$ cat config.mk
export PLATFORM = ihp-sg13g2
export DESIGN_NAME = uart_tx_arbiter_flat
export DESIGN_NICKNAME = d
export VERILOG_FILES = /design/src/rtl/uart_tx_arbiter_pkg.sv /design/src/rtl/uart_tx_arbiter_if.sv /design/src/rtl/uart_tx_arbiter_rr_pick.sv /design/src/rtl/uart_tx_arbiter.sv /design/src/flat_wrapper.sv
export SDC_FILE = /design/constraint.sdc
export NUM_CORES = 1
export LEC_CHECK = 0
export ABC_AREA = 1
export BUFFER_PORTS_ARGS = -buffer_cell sg13g2_buf_4
export CAP_MARGIN = 20
export CORE_AREA = 20 20 98 101
export CTS_CLUSTER_SIZE = 8
export DETAILED_ROUTE_END_ITERATION = 16
export DIE_AREA = 0 0 118 121
export GPL_TIMING_DRIVEN = 0
export PLACE_DENSITY_LB_ADDON = 0.2
export RECOVER_POWER = 100
export SYNTH_ARGS = -nofsm -noshare
export SYNTH_HDL_FRONTEND = slang
export SYNTH_SLANG_ARGS = --single-unit
export TNS_END_PERCENT = 100
$ cat constraint.sdc
create_clock -name clk -period 3 [get_ports clk]
set_input_delay 0.6 -clock clk [delete_from_list [all_inputs] [get_ports clk]]
set_output_delay 0.6 -clock clk [all_outputs]
set_load 0.05 [all_outputs]
$ cat src/rtl/uart_tx_arbiter_pkg.sv
// uart_tx_arbiter_pkg: shared state encoding and default sizing for the UART TX arbiter.
package uart_tx_arbiter_pkg;
    typedef enum logic {ST_IDLE = 1'b0, ST_SEND = 1'b1} state_e;
    localparam int NUM_REQ_DEF        = 4;
    localparam int TIMEOUT_CYCLES_DEF = 1000000;
    localparam int TMO_W              = 20;
endpackage

$ cat src/rtl/uart_tx_arbiter_if.sv
// uart_tx_arbiter_if: requester lanes plus UART byte path; timeout_err exists only with UART_TX_ARBITER_TIMEOUT_EN.
interface uart_tx_arbiter_if
    import uart_tx_arbiter_pkg::*;
#(
    parameter int NUM_REQ = NUM_REQ_DEF
);
    logic [NUM_REQ-1:0]   req;
    logic [8*NUM_REQ-1:0] req_data;
    logic [NUM_REQ-1:0]   req_valid;
    logic [NUM_REQ-1:0]   req_last;
    logic [NUM_REQ-1:0]   req_ready;
    logic [NUM_REQ-1:0]   grant;
    logic                 busy;
    logic [7:0]           tx_data;
    logic                 write_tx_data;
    logic                 tx_buffer_full;
`ifdef UART_TX_ARBITER_TIMEOUT_EN
    logic                 timeout_err;
`endif

    modport slave (
        input  req, req_data, req_valid, req_last, tx_buffer_full,
`ifdef UART_TX_ARBITER_TIMEOUT_EN
        output timeout_err,
`endif
        output req_ready, grant, busy, tx_data, write_tx_data
    );

    modport master (
        output req, req_data, req_valid, req_last, tx_buffer_full,
`ifdef UART_TX_ARBITER_TIMEOUT_EN
        input  timeout_err,
`endif
        input  req_ready, grant, busy, tx_data, write_tx_data
    );
endinterface

$ cat src/rtl/uart_tx_arbiter_rr_pick.sv
// uart_tx_arbiter_rr_pick: combinational round-robin pick, scanning upward from last_idx_i+1 with wrap.
module uart_tx_arbiter_rr_pick #(
    parameter int N  = 4,
    parameter int IW = 2
) (
    input  logic [N-1:0]  req_i,
    input  logic [IW-1:0] last_idx_i,
    output logic [N-1:0]  onehot_o,
    output logic [IW-1:0] idx_o,
    output logic          any_o
);
    always_comb begin
        idx_o = '0;
        any_o = 1'b0;
        for (int k = 1; k <= N; k++) begin
            if (!any_o && req_i[IW'((int'(last_idx_i) + k) % N)]) begin
                any_o = 1'b1;
                idx_o = IW'((int'(last_idx_i) + k) % N);
            end
        end
        onehot_o = any_o ? N'(1) << idx_o : '0;
    end
endmodule

$ cat src/rtl/uart_tx_arbiter.sv
// uart_tx_arbiter: per-message round-robin sharing of one UART TX byte path, one write per 2 cycles max.
// Optional stall watchdog with UART_TX_ARBITER_TIMEOUT_EN.
module uart_tx_arbiter
    import uart_tx_arbiter_pkg::*;
#(
    parameter int NUM_REQ        = NUM_REQ_DEF,
    parameter int IDX_W          = 2,
    parameter int TIMEOUT_CYCLES = TIMEOUT_CYCLES_DEF
) (
    input logic              clk,
    input logic              reset,
    uart_tx_arbiter_if.slave bus
);
    state_e               state_q, state_d;
    logic [NUM_REQ-1:0]   grant_q, grant_d, pick_onehot;
    logic [IDX_W-1:0]     owner_q, owner_d, last_idx_q, last_idx_d, pick_idx;
    logic [7:0]           tx_data_q, tx_data_d;
    logic                 wr_q, wr_d, pick_any, xfer;
`ifdef UART_TX_ARBITER_TIMEOUT_EN
    logic [TMO_W-1:0]     cnt_q, cnt_d;
    logic                 err_q, err_d;
    assign bus.timeout_err = err_q;
`endif

    uart_tx_arbiter_rr_pick #(.N(NUM_REQ), .IW(IDX_W)) u_rr_pick (
        .req_i      (bus.req),
        .last_idx_i (last_idx_q),
        .onehot_o   (pick_onehot),
        .idx_o      (pick_idx),
        .any_o      (pick_any)
    );

    // ~wr_q spaces writes so tx_buffer_full has a cycle to reflect the previous byte
    assign bus.req_ready     = grant_q & {NUM_REQ{~bus.tx_buffer_full & ~wr_q}};
    assign xfer              = |(bus.req_valid & bus.req_ready);
    assign bus.grant         = grant_q;
    assign bus.busy          = state_q == ST_SEND;
    assign bus.tx_data       = tx_data_q;
    assign bus.write_tx_data = wr_q;

    always_comb begin
        state_d    = state_q;
        grant_d    = grant_q;
        owner_d    = owner_q;
        last_idx_d = last_idx_q;
        tx_data_d  = tx_data_q;
        wr_d       = 1'b0;
        if (state_q == ST_IDLE) begin
            if (pick_any) begin
                state_d = ST_SEND;
                grant_d = pick_onehot;
                owner_d = pick_idx;
            end
        end else if (xfer) begin
            tx_data_d = bus.req_data[{owner_q, 3'b000} +: 8];
            wr_d      = 1'b1;
            if (bus.req_last[owner_q]) begin
                state_d    = ST_IDLE;
                grant_d    = '0;
                last_idx_d = owner_q;
            end
        end
`ifdef UART_TX_ARBITER_TIMEOUT_EN
        cnt_d = (state_q == ST_SEND && !xfer) ? cnt_q + 1'b1 : '0;
        err_d = state_q == ST_SEND && !xfer && cnt_q == TMO_W'(TIMEOUT_CYCLES - 1);
        if (err_d) begin
            state_d    = ST_IDLE;
            grant_d    = '0;
            last_idx_d = owner_q;
        end
`endif
    end

    always_ff @(posedge clk) begin
        if (reset) begin
            state_q    <= ST_IDLE;
            grant_q    <= '0;
            owner_q    <= '0;
            last_idx_q <= IDX_W'(NUM_REQ - 1);
            tx_data_q  <= 8'h00;
            wr_q       <= 1'b0;
`ifdef UART_TX_ARBITER_TIMEOUT_EN
            cnt_q      <= '0;
            err_q      <= 1'b0;
`endif
        end else begin
            state_q    <= state_d;
            grant_q    <= grant_d;
            owner_q    <= owner_d;
            last_idx_q <= last_idx_d;
            tx_data_q  <= tx_data_d;
            wr_q       <= wr_d;
`ifdef UART_TX_ARBITER_TIMEOUT_EN
            cnt_q      <= cnt_d;
            err_q      <= err_d;
`endif
        end
    end
endmodule

$ cat src/flat_wrapper.sv
// flat-port wrapper written by rule: the top's interface ports become plain ports
module uart_tx_arbiter_flat import uart_tx_arbiter_pkg::*;
#(
    parameter int NUM_REQ        = NUM_REQ_DEF,
    parameter int IDX_W          = 2,
    parameter int TIMEOUT_CYCLES = TIMEOUT_CYCLES_DEF
)
  (clk, reset, bus_req, bus_req_data, bus_req_valid, bus_req_last, bus_tx_buffer_full, bus_req_ready, bus_grant, bus_busy, bus_tx_data, bus_write_tx_data);
  uart_tx_arbiter_if #(.NUM_REQ(NUM_REQ)) bus_i ();
  input logic clk;
  input logic reset;
  input wire logic [$bits(bus_i.req)-1:0] bus_req;
  input wire logic [$bits(bus_i.req_data)-1:0] bus_req_data;
  input wire logic [$bits(bus_i.req_valid)-1:0] bus_req_valid;
  input wire logic [$bits(bus_i.req_last)-1:0] bus_req_last;
  input wire logic [$bits(bus_i.tx_buffer_full)-1:0] bus_tx_buffer_full;
  output wire logic [$bits(bus_i.req_ready)-1:0] bus_req_ready;
  output wire logic [$bits(bus_i.grant)-1:0] bus_grant;
  output wire logic [$bits(bus_i.busy)-1:0] bus_busy;
  output wire logic [$bits(bus_i.tx_data)-1:0] bus_tx_data;
  output wire logic [$bits(bus_i.write_tx_data)-1:0] bus_write_tx_data;
  assign bus_i.req = bus_req;
  assign bus_i.req_data = bus_req_data;
  assign bus_i.req_valid = bus_req_valid;
  assign bus_i.req_last = bus_req_last;
  assign bus_i.tx_buffer_full = bus_tx_buffer_full;
  assign bus_req_ready = bus_i.req_ready;
  assign bus_grant = bus_i.grant;
  assign bus_busy = bus_i.busy;
  assign bus_tx_data = bus_i.tx_data;
  assign bus_write_tx_data = bus_i.write_tx_data;
  uart_tx_arbiter #(.NUM_REQ(NUM_REQ), .IDX_W(IDX_W), .TIMEOUT_CYCLES(TIMEOUT_CYCLES)) u_core (.clk(clk), .reset(reset), .bus(bus_i));
endmodule
==> out/metrics.csv, run 1 <==
stage;metric;value;unit
status;status;complete, no violations;
critical_path;path_common_cell;nor2_1;
timing;tns;0;ns
clock_tree;clkTransAtPathRegs;0.04;ns
yosys;yosys-top-cells-area;dfrbpq_1 (36%), a21oi_1 (12%), o21ai_1 (9.0%);
critical_path;reg2reg_setup_slack;1.12;ns
routing;dr_total_vias;1395;
critical_path;crit_arrival;2.21;ns
yosys;synth.yosys.seq_area_share;36.3;%
die;die_x;118;µm
hold_path;min_path_cells;2;
grt;grt_use_metal3;9.83;%
yosys;netlist_area;2430;µm²
grt;grt_start_max_net_pins;9;
power_and_ir_drop;power.leakage;167;nW
yosys;synth.area.mux_share;5.97;%
power_and_ir_drop;p_comb_share;26.0;%
grt;antenna_found_initial;0;
critical_path;cp.depth;9;
clock_tree;cts.path.max_buffers;2;
die;core_area;5880;µm²
placed_design;hpwl;5200;µm
grt;grt_util_all_layers;6.23;%
routing;initialDrtViolationCount;45;
die;n_tap_cell;0;
timing;fin_skew;0.00425;ns
final_layout;final_area;3460;µm²
critical_path;cp_data_required_time;3.06;ns
timing;fanout_violations;0;
clock_tree;root_buffer;buf_4;
grt;grt-ovfl-total;0;
power_and_ir_drop;p_seq_share;55.0;%
routing;wire_per_inst;21.7;µm
yosys;synth_comb_area_leader;simple AND/OR/NAND/NOR gates;
hold_path;holdCritPathClass;register to register;
timing;maxSlewHeadroom;83.7;%
power_and_ir_drop;internal-power;0.476;mW
critical_path;start_kind;primary input;
yosys;yosys.area.top_type_share;36.3;%
timing;grt_setup_unrepaired;false;
yosys;synth_xor_area_share;0.597;%
critical_path;cpMaxStageDelayCell;dlygate4sd3_1;
grt;top_usage_layer;Metal2;
yosys;synth_compound_area_share;21.3;%
timing;timing.fmax;465;MHz
yosys;syn_area_per_cell;13.3;µm²
die;start_util;41.3;%
critical_path;worstPathCellList;buf_4 -> nor2_1 -> and3_1 -> nor3_1 -> nor2_1 -> dlygate4sd3_1 -> buf_1 -> o21ai_1 -> a21oi_1;
yosys;yosys.area.top_type;dfrbpq_1;
timing;hold_viol;0;
clock_tree;clock_sinks;18;
power_and_ir_drop;powerDensity;182;nW/µm²
clock_tree;cts_buffers;5;
timing;setup_violations;0;
critical_path;endpoint_kind;register;
clock_tree;cts_hold_buf;0;
grt;use_metal2;15.9;%
placed_design;gp_congestion;0.537;
routing;drt_first_pass_iters;4;
timing;min_period;2.15;ns
yosys;yosys.area_share.simple;25.4;%
critical_path;ff2ff_path_depth;8;
yosys;synth-seq-cells;18;
job;maxCapViolCount;0;
final_layout;diodes;0;
die;die_h;121;µm
grt;grt_pass1_vias;1539;
yosys;syn_inst;182;
die;num_rows;20;
clock_tree;htree_num_levels;2;
critical_path;path_buf_inv;3;
yosys;ys_types;27;
critical_path;crit_fanout;8;
clock_tree;clkLatencyLatePin;0.18;ns
routing;avgViaCountPerCell;5.00;
clock_tree;cts_resized;0;
critical_path;cp_slowest_stage_delay;0.53;ns
routing;drcViolationCount;0;
final_layout;final_nets;326;
final_layout;drive_above_1_share;26.5;%
power_and_ir_drop;switching_share;24.4;%
timing;slew_viol_final;0;
yosys;yosysWarnings;1;
grt;grt_pass1_wl;9870;µm
power_and_ir_drop;clockPowerShare;19.0;%
power_and_ir_drop;irDropWorstVdd;1.64;mV
placed_design;port_buffers;63;
placed_design;place_area;3540;µm²
critical_path;setup.worst_path.class;primary input to register;
clock_tree;cts_tree;built;
routing;ant_nets;0;
critical_path;crit_family;buffers and inverters;
final_layout;area_growth;42.5;%
die;ios;65;
timing;finalCritPeriodShare;71.6;%
grt;metal4_usage;0;%
routing;wirelength;6050;µm
power_and_ir_drop;switchingPower;0.154;mW
die;dieArea;14300;µm²
clock_tree;postCtsSetupBuffers;0;
timing;tightest_slew;0.408;ns
## layer usage
metal	share of wire (%)	up-vias	wire, µm
Metal2	56	591	3410
Metal5	0	-	0
Metal4	0.66	0	40
Metal1	-	796	-
Metal3	43	8	2600
## flip-flops by register name, summed over array words and instances, names as in the netlist
signal                    flops
u_core.last_idx_q             2
u_core.bus.grant              4
u_core.bus.write_tx_data      1
u_core.owner_q                2
u_core.bus.busy               1
u_core.bus.tx_data            8
## area by class of cell
type / instances / area, µm²
multi-input cells: 132 / 1280
flip-flops and latches: 18 / 882
tie cells: 18 / 131
repair buffers: 73 / 856
fillers: 360 / 2420
plain buffers: 8 / 102
clock inverters: 2 / 10.9
inverters: 23 / 132
clock buffers: 5 / 72.6
## through the flow
stage                     instances  util (%)  setup slack, ns  total power [mW]  hold slack, ns
after floorplan                 199         -             1.30             0.453           0.355
after global placement          262      59.0             1.36             0.518           0.323
after detailed placement        272      60.2             1.26             0.526           0.329
after global routing            279      58.9            0.710             0.661           0.338
final                           279      58.9            0.851             0.630           0.317
after CTS                       279      61.6             1.39             0.644           0.340
## worst register-to-register path, delay by kind of cell (launching register included)
| family | cells | stage delay (ns) |
|---|---|---|
| flip-flops | 1 | 0.20 |
| AO/OA/AOI/OAI | 2 | 0.15 |
| buffers and inverters | 2 | 0.72 |
| AND/OR/NAND/NOR | 4 | 0.67 |
## cell families after synthesis
logic type | count (synthesis)
simple gates | 66
compound gates | 57
buf+inv | 31
flops | 18
mux | 8
xor+xnor | 1
other cells | 1
## final timing paths
check                                      startpoint                                   to
setup / recovery                   bus_tx_buffer_full   u_core.bus.tx_data[4]$_SDFFE_PP0P_
hold / removal             u_core.bus.busy$_SDFF_PP0_  u_core.bus.write_tx_data$_SDFF_PP0_
setup reg to reg  u_core.bus.write_tx_data$_SDFF_PP0_   u_core.bus.tx_data[4]$_SDFFE_PP0P_
hold reg to reg            u_core.bus.busy$_SDFF_PP0_  u_core.bus.write_tx_data$_SDFF_PP0_
## power by group through the flow
stage	sequential (mW)	combinational [mW]	clock, mW
final	0.346	0.164	0.120
after global routing	0.347	0.180	0.134
after CTS	0.347	0.176	0.121
after detailed placement	0.351	0.175	0
after global placement	0.350	0.168	0
after floorplan	0.368	0.0854	0
## layout by cell type, fill, tap and decap left out, types with 2 or more instances in the layout
| cell type | n |
|---|---|
| nor3_1 | 4 |
| dfrbpq_1 | 18 |
| nand3_1 | 9 |
| inv_2 | 4 |
| nand2_1 | 18 |
| nor2_1 | 12 |
| buf_2 | 2 |
| a21oi_1 | 33 |
| nand2_2 | 3 |
| tiehi | 18 |
| inv_1 | 21 |
| nor2b_1 | 2 |
| o21ai_1 | 24 |
| and2_1 | 3 |
| buf_4 | 52 |
| nor3_2 | 3 |
| mux2_1 | 8 |
| buf_1 | 30 |
| nor2_2 | 7 |
## cell usage after synthesis, drive strengths merged
cell / count
a21oi: 33
o21ai: 24
inv: 23
nand2: 21
nor2: 19
dfrbpq: 18
nand3: 9
buf: 8
mux2: 8
nor3: 7
and2: 3
nor2b: 3
nand2b: 2
and3: 1
nand4: 1
tiehi: 1
xnor2: 1
(Power assumes the default switching activity.)
==> run 2, diff against run 1 <==
--- a/config.mk
+++ b/config.mk
@@ -5,13 +5,13 @@
 export SDC_FILE = /design/constraint.sdc
 export NUM_CORES = 1
 export LEC_CHECK = 0
-export ABC_AREA = 1
+export ABC_AREA = 0
 export BUFFER_PORTS_ARGS = -buffer_cell sg13g2_buf_4
 export CAP_MARGIN = 20
-export CORE_AREA = 20 20 98 101
+export CORE_AREA = 20 20 91 94
 export CTS_CLUSTER_SIZE = 8
 export DETAILED_ROUTE_END_ITERATION = 16
-export DIE_AREA = 0 0 118 121
+export DIE_AREA = 0 0 111 114
 export GPL_TIMING_DRIVEN = 0
 export PLACE_DENSITY_LB_ADDON = 0.2
 export RECOVER_POWER = 100
==> constraint.sdc (replaced) <==
create_clock -name clk -period 2.25 [get_ports clk]
set_input_delay 0.45 -clock clk [delete_from_list [all_inputs] [get_ports clk]]
set_output_delay 0.45 -clock clk [all_outputs]
set_load 0.05 [all_outputs]
==> run 2 against run 1 <==
Clock-buffer cell count unchanged. Clock power increased by 34%. First-iteration DRC count fell by 16%. Via count fell by 22%. Synthesized cell count is 36% lower. Die area is 11% lower.
==> out/metrics.csv, run 2 <==
stage;metric;value;unit
grt;grt_util_all_layers;6.08;%
final_layout;fillers;260;
clock_tree;cts_buffers;5;
routing;drcViolationCount;0;
timing;fin_skew;0.00727;ns
grt;grt-ovfl-total;0;
timing;maxSlewHeadroom;85.9;%
power_and_ir_drop;internal-power;0.604;mW
yosys;syn_inst;116;
critical_path;start_kind;primary input;
timing;fanout_violations;0;
timing;timing.fmax;609;MHz
die;die_h;114;µm
power_and_ir_drop;switchingPower;0.144;mW
yosys;yosysWarnings;1;
yosys;synth.yosys.seq_area_share;43.2;%
clock_tree;clock_sinks;18;
yosys;synth_ff_type;dfrbpq_1;
hold_path;hold_path_end;u_core.bus.tx_data[4]$_SDFFE_PP0P_;
final_layout;largest_register_ffs;8;
clock_tree;cts_hold_buf;0;
final_layout;final_common_cell;buf_4;
yosys;yosys.area.top_type;dfrbpq_1;
yosys;ys_types;27;
clock_tree;clkTransAtPathRegs;0.04;ns
clock_tree;cts.path.max_buffers;2;
power_and_ir_drop;p_seq_share;59.7;%
die;die_x;111;µm
final_layout;drive_above_1_share;25.4;%
final_layout;diodes;0;
placed_design;port_buffers;63;
yosys;yosys.area.top_type_share;43.2;%
power_and_ir_drop;powerDensity;245;nW/µm²
die;core_area;4800;µm²
timing;setup_violations;0;
final_layout;final_cell_mix;buf_4 (49), buf_1 (29), nand2_1 (19);
timing;tightest_slew;0.354;ns
final_layout;layout.cells.non_filler;209;
critical_path;crit_fanout;7;
die;n_tap_cell;0;
yosys;syn_area_per_cell;17.6;µm²
clock_tree;clkLatencyLatePin;0.18;ns
yosys;synth.most_common_cell;nand2_1;
hold_path;min_path_cells;2;
timing;tns;0;ns
timing;finalCritPeriodShare;73.0;%
power_and_ir_drop;irDropWorstVdd;4.70;mV
hold_path;holdCritPathClass;register to register;
yosys;synth-seq-cells;18;
critical_path;rr_startpoint;u_core.owner_q[0]$_SDFFE_PP0P_;
grt;grt_pass1_vias;1185;
clock_tree;cts_resized;0;
timing;hold_viol;0;
placed_design;hpwl;4580;µm
grt;grt_start_max_net_pins;9;
clock_tree;postCtsSetupBuffers;0;
yosys;synth.top_cells.by_count;nand2_1 (19), dfrbpq_1 (18), a21oi_1 (14), mux4_1 (9);
routing;ant_nets;0;
power_and_ir_drop;switching_share;19.2;%
power_and_ir_drop;clockPowerShare;21.5;%
placed_design;place_inst;202;
power_and_ir_drop;power.leakage;127;nW
timing;grt_setup_unrepaired;false;
critical_path;setup.worst_path.class;primary input to output pin;
timing;slew_viol_final;0;
clock_tree;root_buffer;buf_4;
grt;antenna_found_initial;0;
die;num_rows;18;
critical_path;reg2reg_setup_slack;1.05;ns
die;ios;65;
status;status;complete, no violations;
clock_tree;htree_num_levels;2;
final_layout;final_nets;256;
critical_path;crit_arrival;1.19;ns
yosys;yosys-top-cells-area;dfrbpq_1 (43%), mux4_1 (17%), nand2_1 (6.8%);
critical_path;reg2reg_to;u_core.bus.tx_data[5]$_SDFFE_PP0P_;
final_layout;final_util;63.6;%
grt;grt_pass1_wl;8250;µm
die;dieArea;12700;µm²
critical_path;cp_data_required_time;1.80;ns
yosys;netlist_area;2040;µm²
routing;avgViaCountPerCell;5.22;
final_layout;area_growth;49.7;%
critical_path;endpoint_kind;output pin;
job;maxCapViolCount;0;
critical_path;ff2ff_path_depth;5;
routing;wirelength;5290;µm
routing;drt_first_pass_iters;6;
timing;min_period;1.64;ns
placed_design;gp_congestion;0.594;
routing;wire_per_inst;25.3;µm
hold_path;hp-start;u_core.bus.tx_data[4]$_SDFFE_PP0P_;
power_and_ir_drop;p_comb_share;18.8;%
routing;initialDrtViolationCount;38;
routing;dr_total_vias;1090;
die;start_util;42.5;%
clock_tree;cts_tree;built;
==> run 2: worst max-delay path by stage <==
stage                  startpoint          endpoint  slack [ns]  cells past startpoint
6_report       bus_tx_buffer_full  bus_req_ready[3]        0.61                      4
5_1_grt        bus_tx_buffer_full  bus_req_ready[3]        0.53                      4
4_1_cts        bus_tx_buffer_full  bus_req_ready[0]        0.81                      4
3_5_place_dp   bus_tx_buffer_full  bus_req_ready[3]        0.81                      4
3_3_place_gp   bus_tx_buffer_full  bus_req_ready[2]        0.84                      4
2_1_floorplan  bus_tx_buffer_full  bus_req_ready[0]        0.94                      2
==> run 2: layout make-up <==
type	count	area, µm²	share of cell area (%)
clock inverters	2	10.9	0.357
multi-input cells	86	1050	34.2
tie cells	18	131	4.28
repair buffers	69	827	27.1
clock buffers	5	72.6	2.38
plain buffers	8	68.9	2.26
inverters	3	16.3	0.535
flip-flops and latches	18	882	28.9
==> run 2: critical path, cell delays in order <==
cell           delay [ns]
dlygate4sd2_1        0.19
nor2_1               0.20
and2_1               0.15
buf_1                0.21
==> run 2: cell families after synthesis <==
group	count (synthesis)	synth area share, %
AND/OR/NAND/NOR	54	23.0
AO/OA/AOI/OAI	22	11.0
flip-flops	18	43.2
buffers and inverters	11	4.63
multiplexers	10	17.7
other	1	0.356
==> run 2: stage by stage <==
stage / hold WS (ns) / power (mW) / area (µm²) / worst slack [ns]
3_5_place_dp: 0.296 / 0.601 / 3120 / 0.809
3_3_place_gp: 0.289 / 0.595 / 3080 / 0.837
4_1_cts: 0.306 / 0.760 / 3200 / 0.806
2_1_floorplan: 0.328 / 0.530 / 2160 / 0.938
6_report: 0.297 / 0.748 / 3050 / 0.608
5_1_grt: 0.321 / 0.774 / 3050 / 0.534
==> run 2: per-layer routing <==
layer	GRT usage (%)	wire, µm	vias to the layer above	part of all wire [%]
Metal5	0	0	-	0
Metal4	0	47	0	0.89
Metal3	9.34	2300	11	43
Metal2	15.9	2950	473	56
Metal1	-	-	606	-
==> run 2: power groups by stage <==
stage | logic [mW] | clock network [mW] | registers [mW]
floorplan | 0.0663 | 0 | 0.464
global placement | 0.143 | 0 | 0.452
detailed placement | 0.148 | 0 | 0.452
CTS | 0.149 | 0.164 | 0.447
global route | 0.151 | 0.175 | 0.448
finish | 0.141 | 0.161 | 0.447
==> run 3, diff against run 2 <==
==> constraint.sdc (replaced) <==
create_clock -name clk -period 1.47 [get_ports clk]
set_input_delay 0.294 -clock clk [delete_from_list [all_inputs] [get_ports clk]]
set_output_delay 0.294 -clock clk [all_outputs]
set_load 0.05 [all_outputs]
==> run 3 against run 2 <==
Largest cell class unchanged. Critical path type is now register to register. Highest routed layer unchanged. Sequential cell count unchanged. Sequential power up 53%. Total power up 53%. Global-route usage unchanged. Combinational power up 53%. Via count down 0.46%.
==> out/metrics.csv, run 3 (synthesis gave the netlist of run 2 again) <==
stage;metric;value;unit
grt;antenna_found_initial;0;
power_and_ir_drop;internal-power;0.925;mW
clock_tree;postCtsSetupBuffers;0;
clock_tree;clkLatencyLatePin;0.18;ns
critical_path;setup.worst_path.class;register to register;
clock_tree;cts_resized;0;
final_layout;diodes;0;
critical_path;ff2ff_path_depth;5;
timing;min_period;1.27;ns
routing;drcViolationCount;0;
final_layout;final_common_cell;buf_4;
hold_path;min_path_cells;2;
routing;wl_metal4;33;µm
timing;slew_viol_final;0;
critical_path;endpoint_kind;register;
clock_tree;clock_sinks;18;
clock_tree;clkTransAtPathRegs;0.04;ns
clock_tree;cts.path.max_buffers;2;
clock_tree;root_buffer;buf_4;
die;num_rows;18;
clock_tree;htree_num_levels;2;
routing;avgViaCountPerCell;5.19;
power_and_ir_drop;switchingPower;0.219;mW
power_and_ir_drop;powerDensity;373;nW/µm²
critical_path;crit_fanout;8;
critical_path;reg2reg_setup_slack;0.20;ns
routing;dr_total_vias;1085;
timing;fin_skew;0.00741;ns
hold_path;holdCritPathClass;primary input to register;
timing;tightest_slew;0.358;ns
critical_path;cp_data_required_time;1.53;ns
job;maxCapViolCount;0;
final_layout;final_nets;256;
power_and_ir_drop;irDropWorstVdd;6.67;mV
routing;drt_first_pass_iters;6;
timing;timing.fmax;789;MHz
final_layout;fillers;258;
power_and_ir_drop;power.leakage;127;nW
final_layout;multi_input_area;1060;µm²
routing;ant_nets;0;
grt;grt-ovfl-total;0;
clock_tree;cts_hold_buf;0;
die;ios;65;
clock_tree;cts_tree;built;
timing;hold_viol;0;
grt;grt_pass1_vias;1185;
timing;fanout_violations;0;
final_layout;drive_above_1_share;26.3;%
final_layout;largest_register_ffs;8;
power_and_ir_drop;clockPowerShare;21.3;%
final_layout;final_cell_mix;buf_4 (50), buf_1 (29), nand2_1 (19);
power_and_ir_drop;p_seq_share;59.8;%
timing;whs;0.261;ns
timing;setup_violations;0;
routing;initialDrtViolationCount;39;
power_and_ir_drop;switching_share;19.1;%
die;start_util;42.5;%
die;core_area;4800;µm²
critical_path;start_kind;register;
critical_path;critPathLaunch;u_core.owner_q[0]$_SDFFE_PP0P_;
routing;wire_per_inst;25.3;µm
routing;wirelength;5290;µm
die;die_x;111;µm
routing;wl_metal3;2290;µm
placed_design;gp_congestion;0.594;
final_layout;area_growth;50.3;%
die;die_h;114;µm
critical_path;reg2reg_to;u_core.bus.tx_data[5]$_SDFFE_PP0P_;
timing;finalCritPeriodShare;86.2;%
die;dieArea;12700;µm²
timing;tns;0;ns
clock_tree;cts_buffers;5;
grt;grt_pass1_wl;8250;µm
timing;maxSlewHeadroom;85.7;%
placed_design;hpwl;4580;µm
final_layout;regArea;882;µm²
grt;grt_start_max_net_pins;9;
power_and_ir_drop;p_comb_share;18.9;%
status;status;complete, no violations;
grt;grt_util_all_layers;6.08;%
placed_design;port_buffers;63;
critical_path;crit_arrival;1.33;ns
critical_path;rr_startpoint;u_core.owner_q[0]$_SDFFE_PP0P_;
timing;grt_setup_unrepaired;false;
critical_path;critPathCapture;u_core.bus.tx_data[5]$_SDFFE_PP0P_;
die;n_tap_cell;0;
routing;wirelength_metal2;2970;µm
-- run 3: changes by cell type in the layout (fill, tap and decap cells not counted), sizes merged --
cell / before / now
buf: 80 / 81
dlygate4sd2: 2 / 1
-- run 3: metal layers --
layer / track usage [%] / share of wire, % / vias up
Metal5: 0 / 0 / -
Metal4: 0 / 0.62 / 0
Metal3: 9.34 / 43 / 9
Metal2: 15.9 / 56 / 471
Metal1: - / - / 605
-- run 3: final cells by class --
type                       instances  area share, %
tie                               18           4.26
clock buffer                       5           2.37
multi-input combinational         86           34.5
inverter                           3          0.533
sequential                        18           28.8
clock inverter                     2          0.355
buffer                             8           2.25
timing repair buffer              69           27.0
-- run 3: critical path, stage by stage, from the launching register on --
cell and delay (ns):
dfrbpq_1 0.22, buf_1 0.17, buf_1 0.34, mux4_1 0.31
nand2_1 0.05, a21oi_1 0.05
-- run 3: power by group through the flow --
stage	clock network (mW)	registers [mW]	logic, mW
finish	0.244	0.684	0.216
global placement	0	0.692	0.219
floorplan	0	0.710	0.101
CTS	0.251	0.685	0.228
global route	0.268	0.685	0.233
detailed placement	0	0.692	0.227
-- run 3: worst min-delay path by stage --
stage / startpoint / end / slack [ns]
floorplan: u_core.last_idx_q[0]$_SDFFE_PP1P_ / u_core.last_idx_q[0]$_SDFFE_PP1P_ / 0.33
global placement: u_core.bus.tx_data[0]$_SDFFE_PP0P_ / u_core.bus.tx_data[0]$_SDFFE_PP0P_ / 0.29
detailed placement: u_core.bus.tx_data[2]$_SDFFE_PP0P_ / u_core.bus.tx_data[2]$_SDFFE_PP0P_ / 0.30
CTS: reset / u_core.bus.tx_data[1]$_SDFFE_PP0P_ / 0.26
global route: reset / u_core.bus.tx_data[1]$_SDFFE_PP0P_ / 0.27
finish: reset / u_core.bus.tx_data[1]$_SDFFE_PP0P_ / 0.26
-- run 3: metrics by stage --
step / total power [mW] / util [%] / cell area, µm² / cells / worst slack (ns)
2_1_floorplan: 0.812 / - / 2160 / 133 / 0.438
3_3_place_gp: 0.910 / 64.1 / 3080 / 196 / 0.369
3_5_place_dp: 0.919 / 65.0 / 3120 / 202 / 0.193
4_1_cts: 1.16 / 66.7 / 3200 / 209 / 0.254
5_1_grt: 1.19 / 63.8 / 3060 / 209 / 0.136
6_report: 1.14 / 63.8 / 3060 / 209 / 0.202
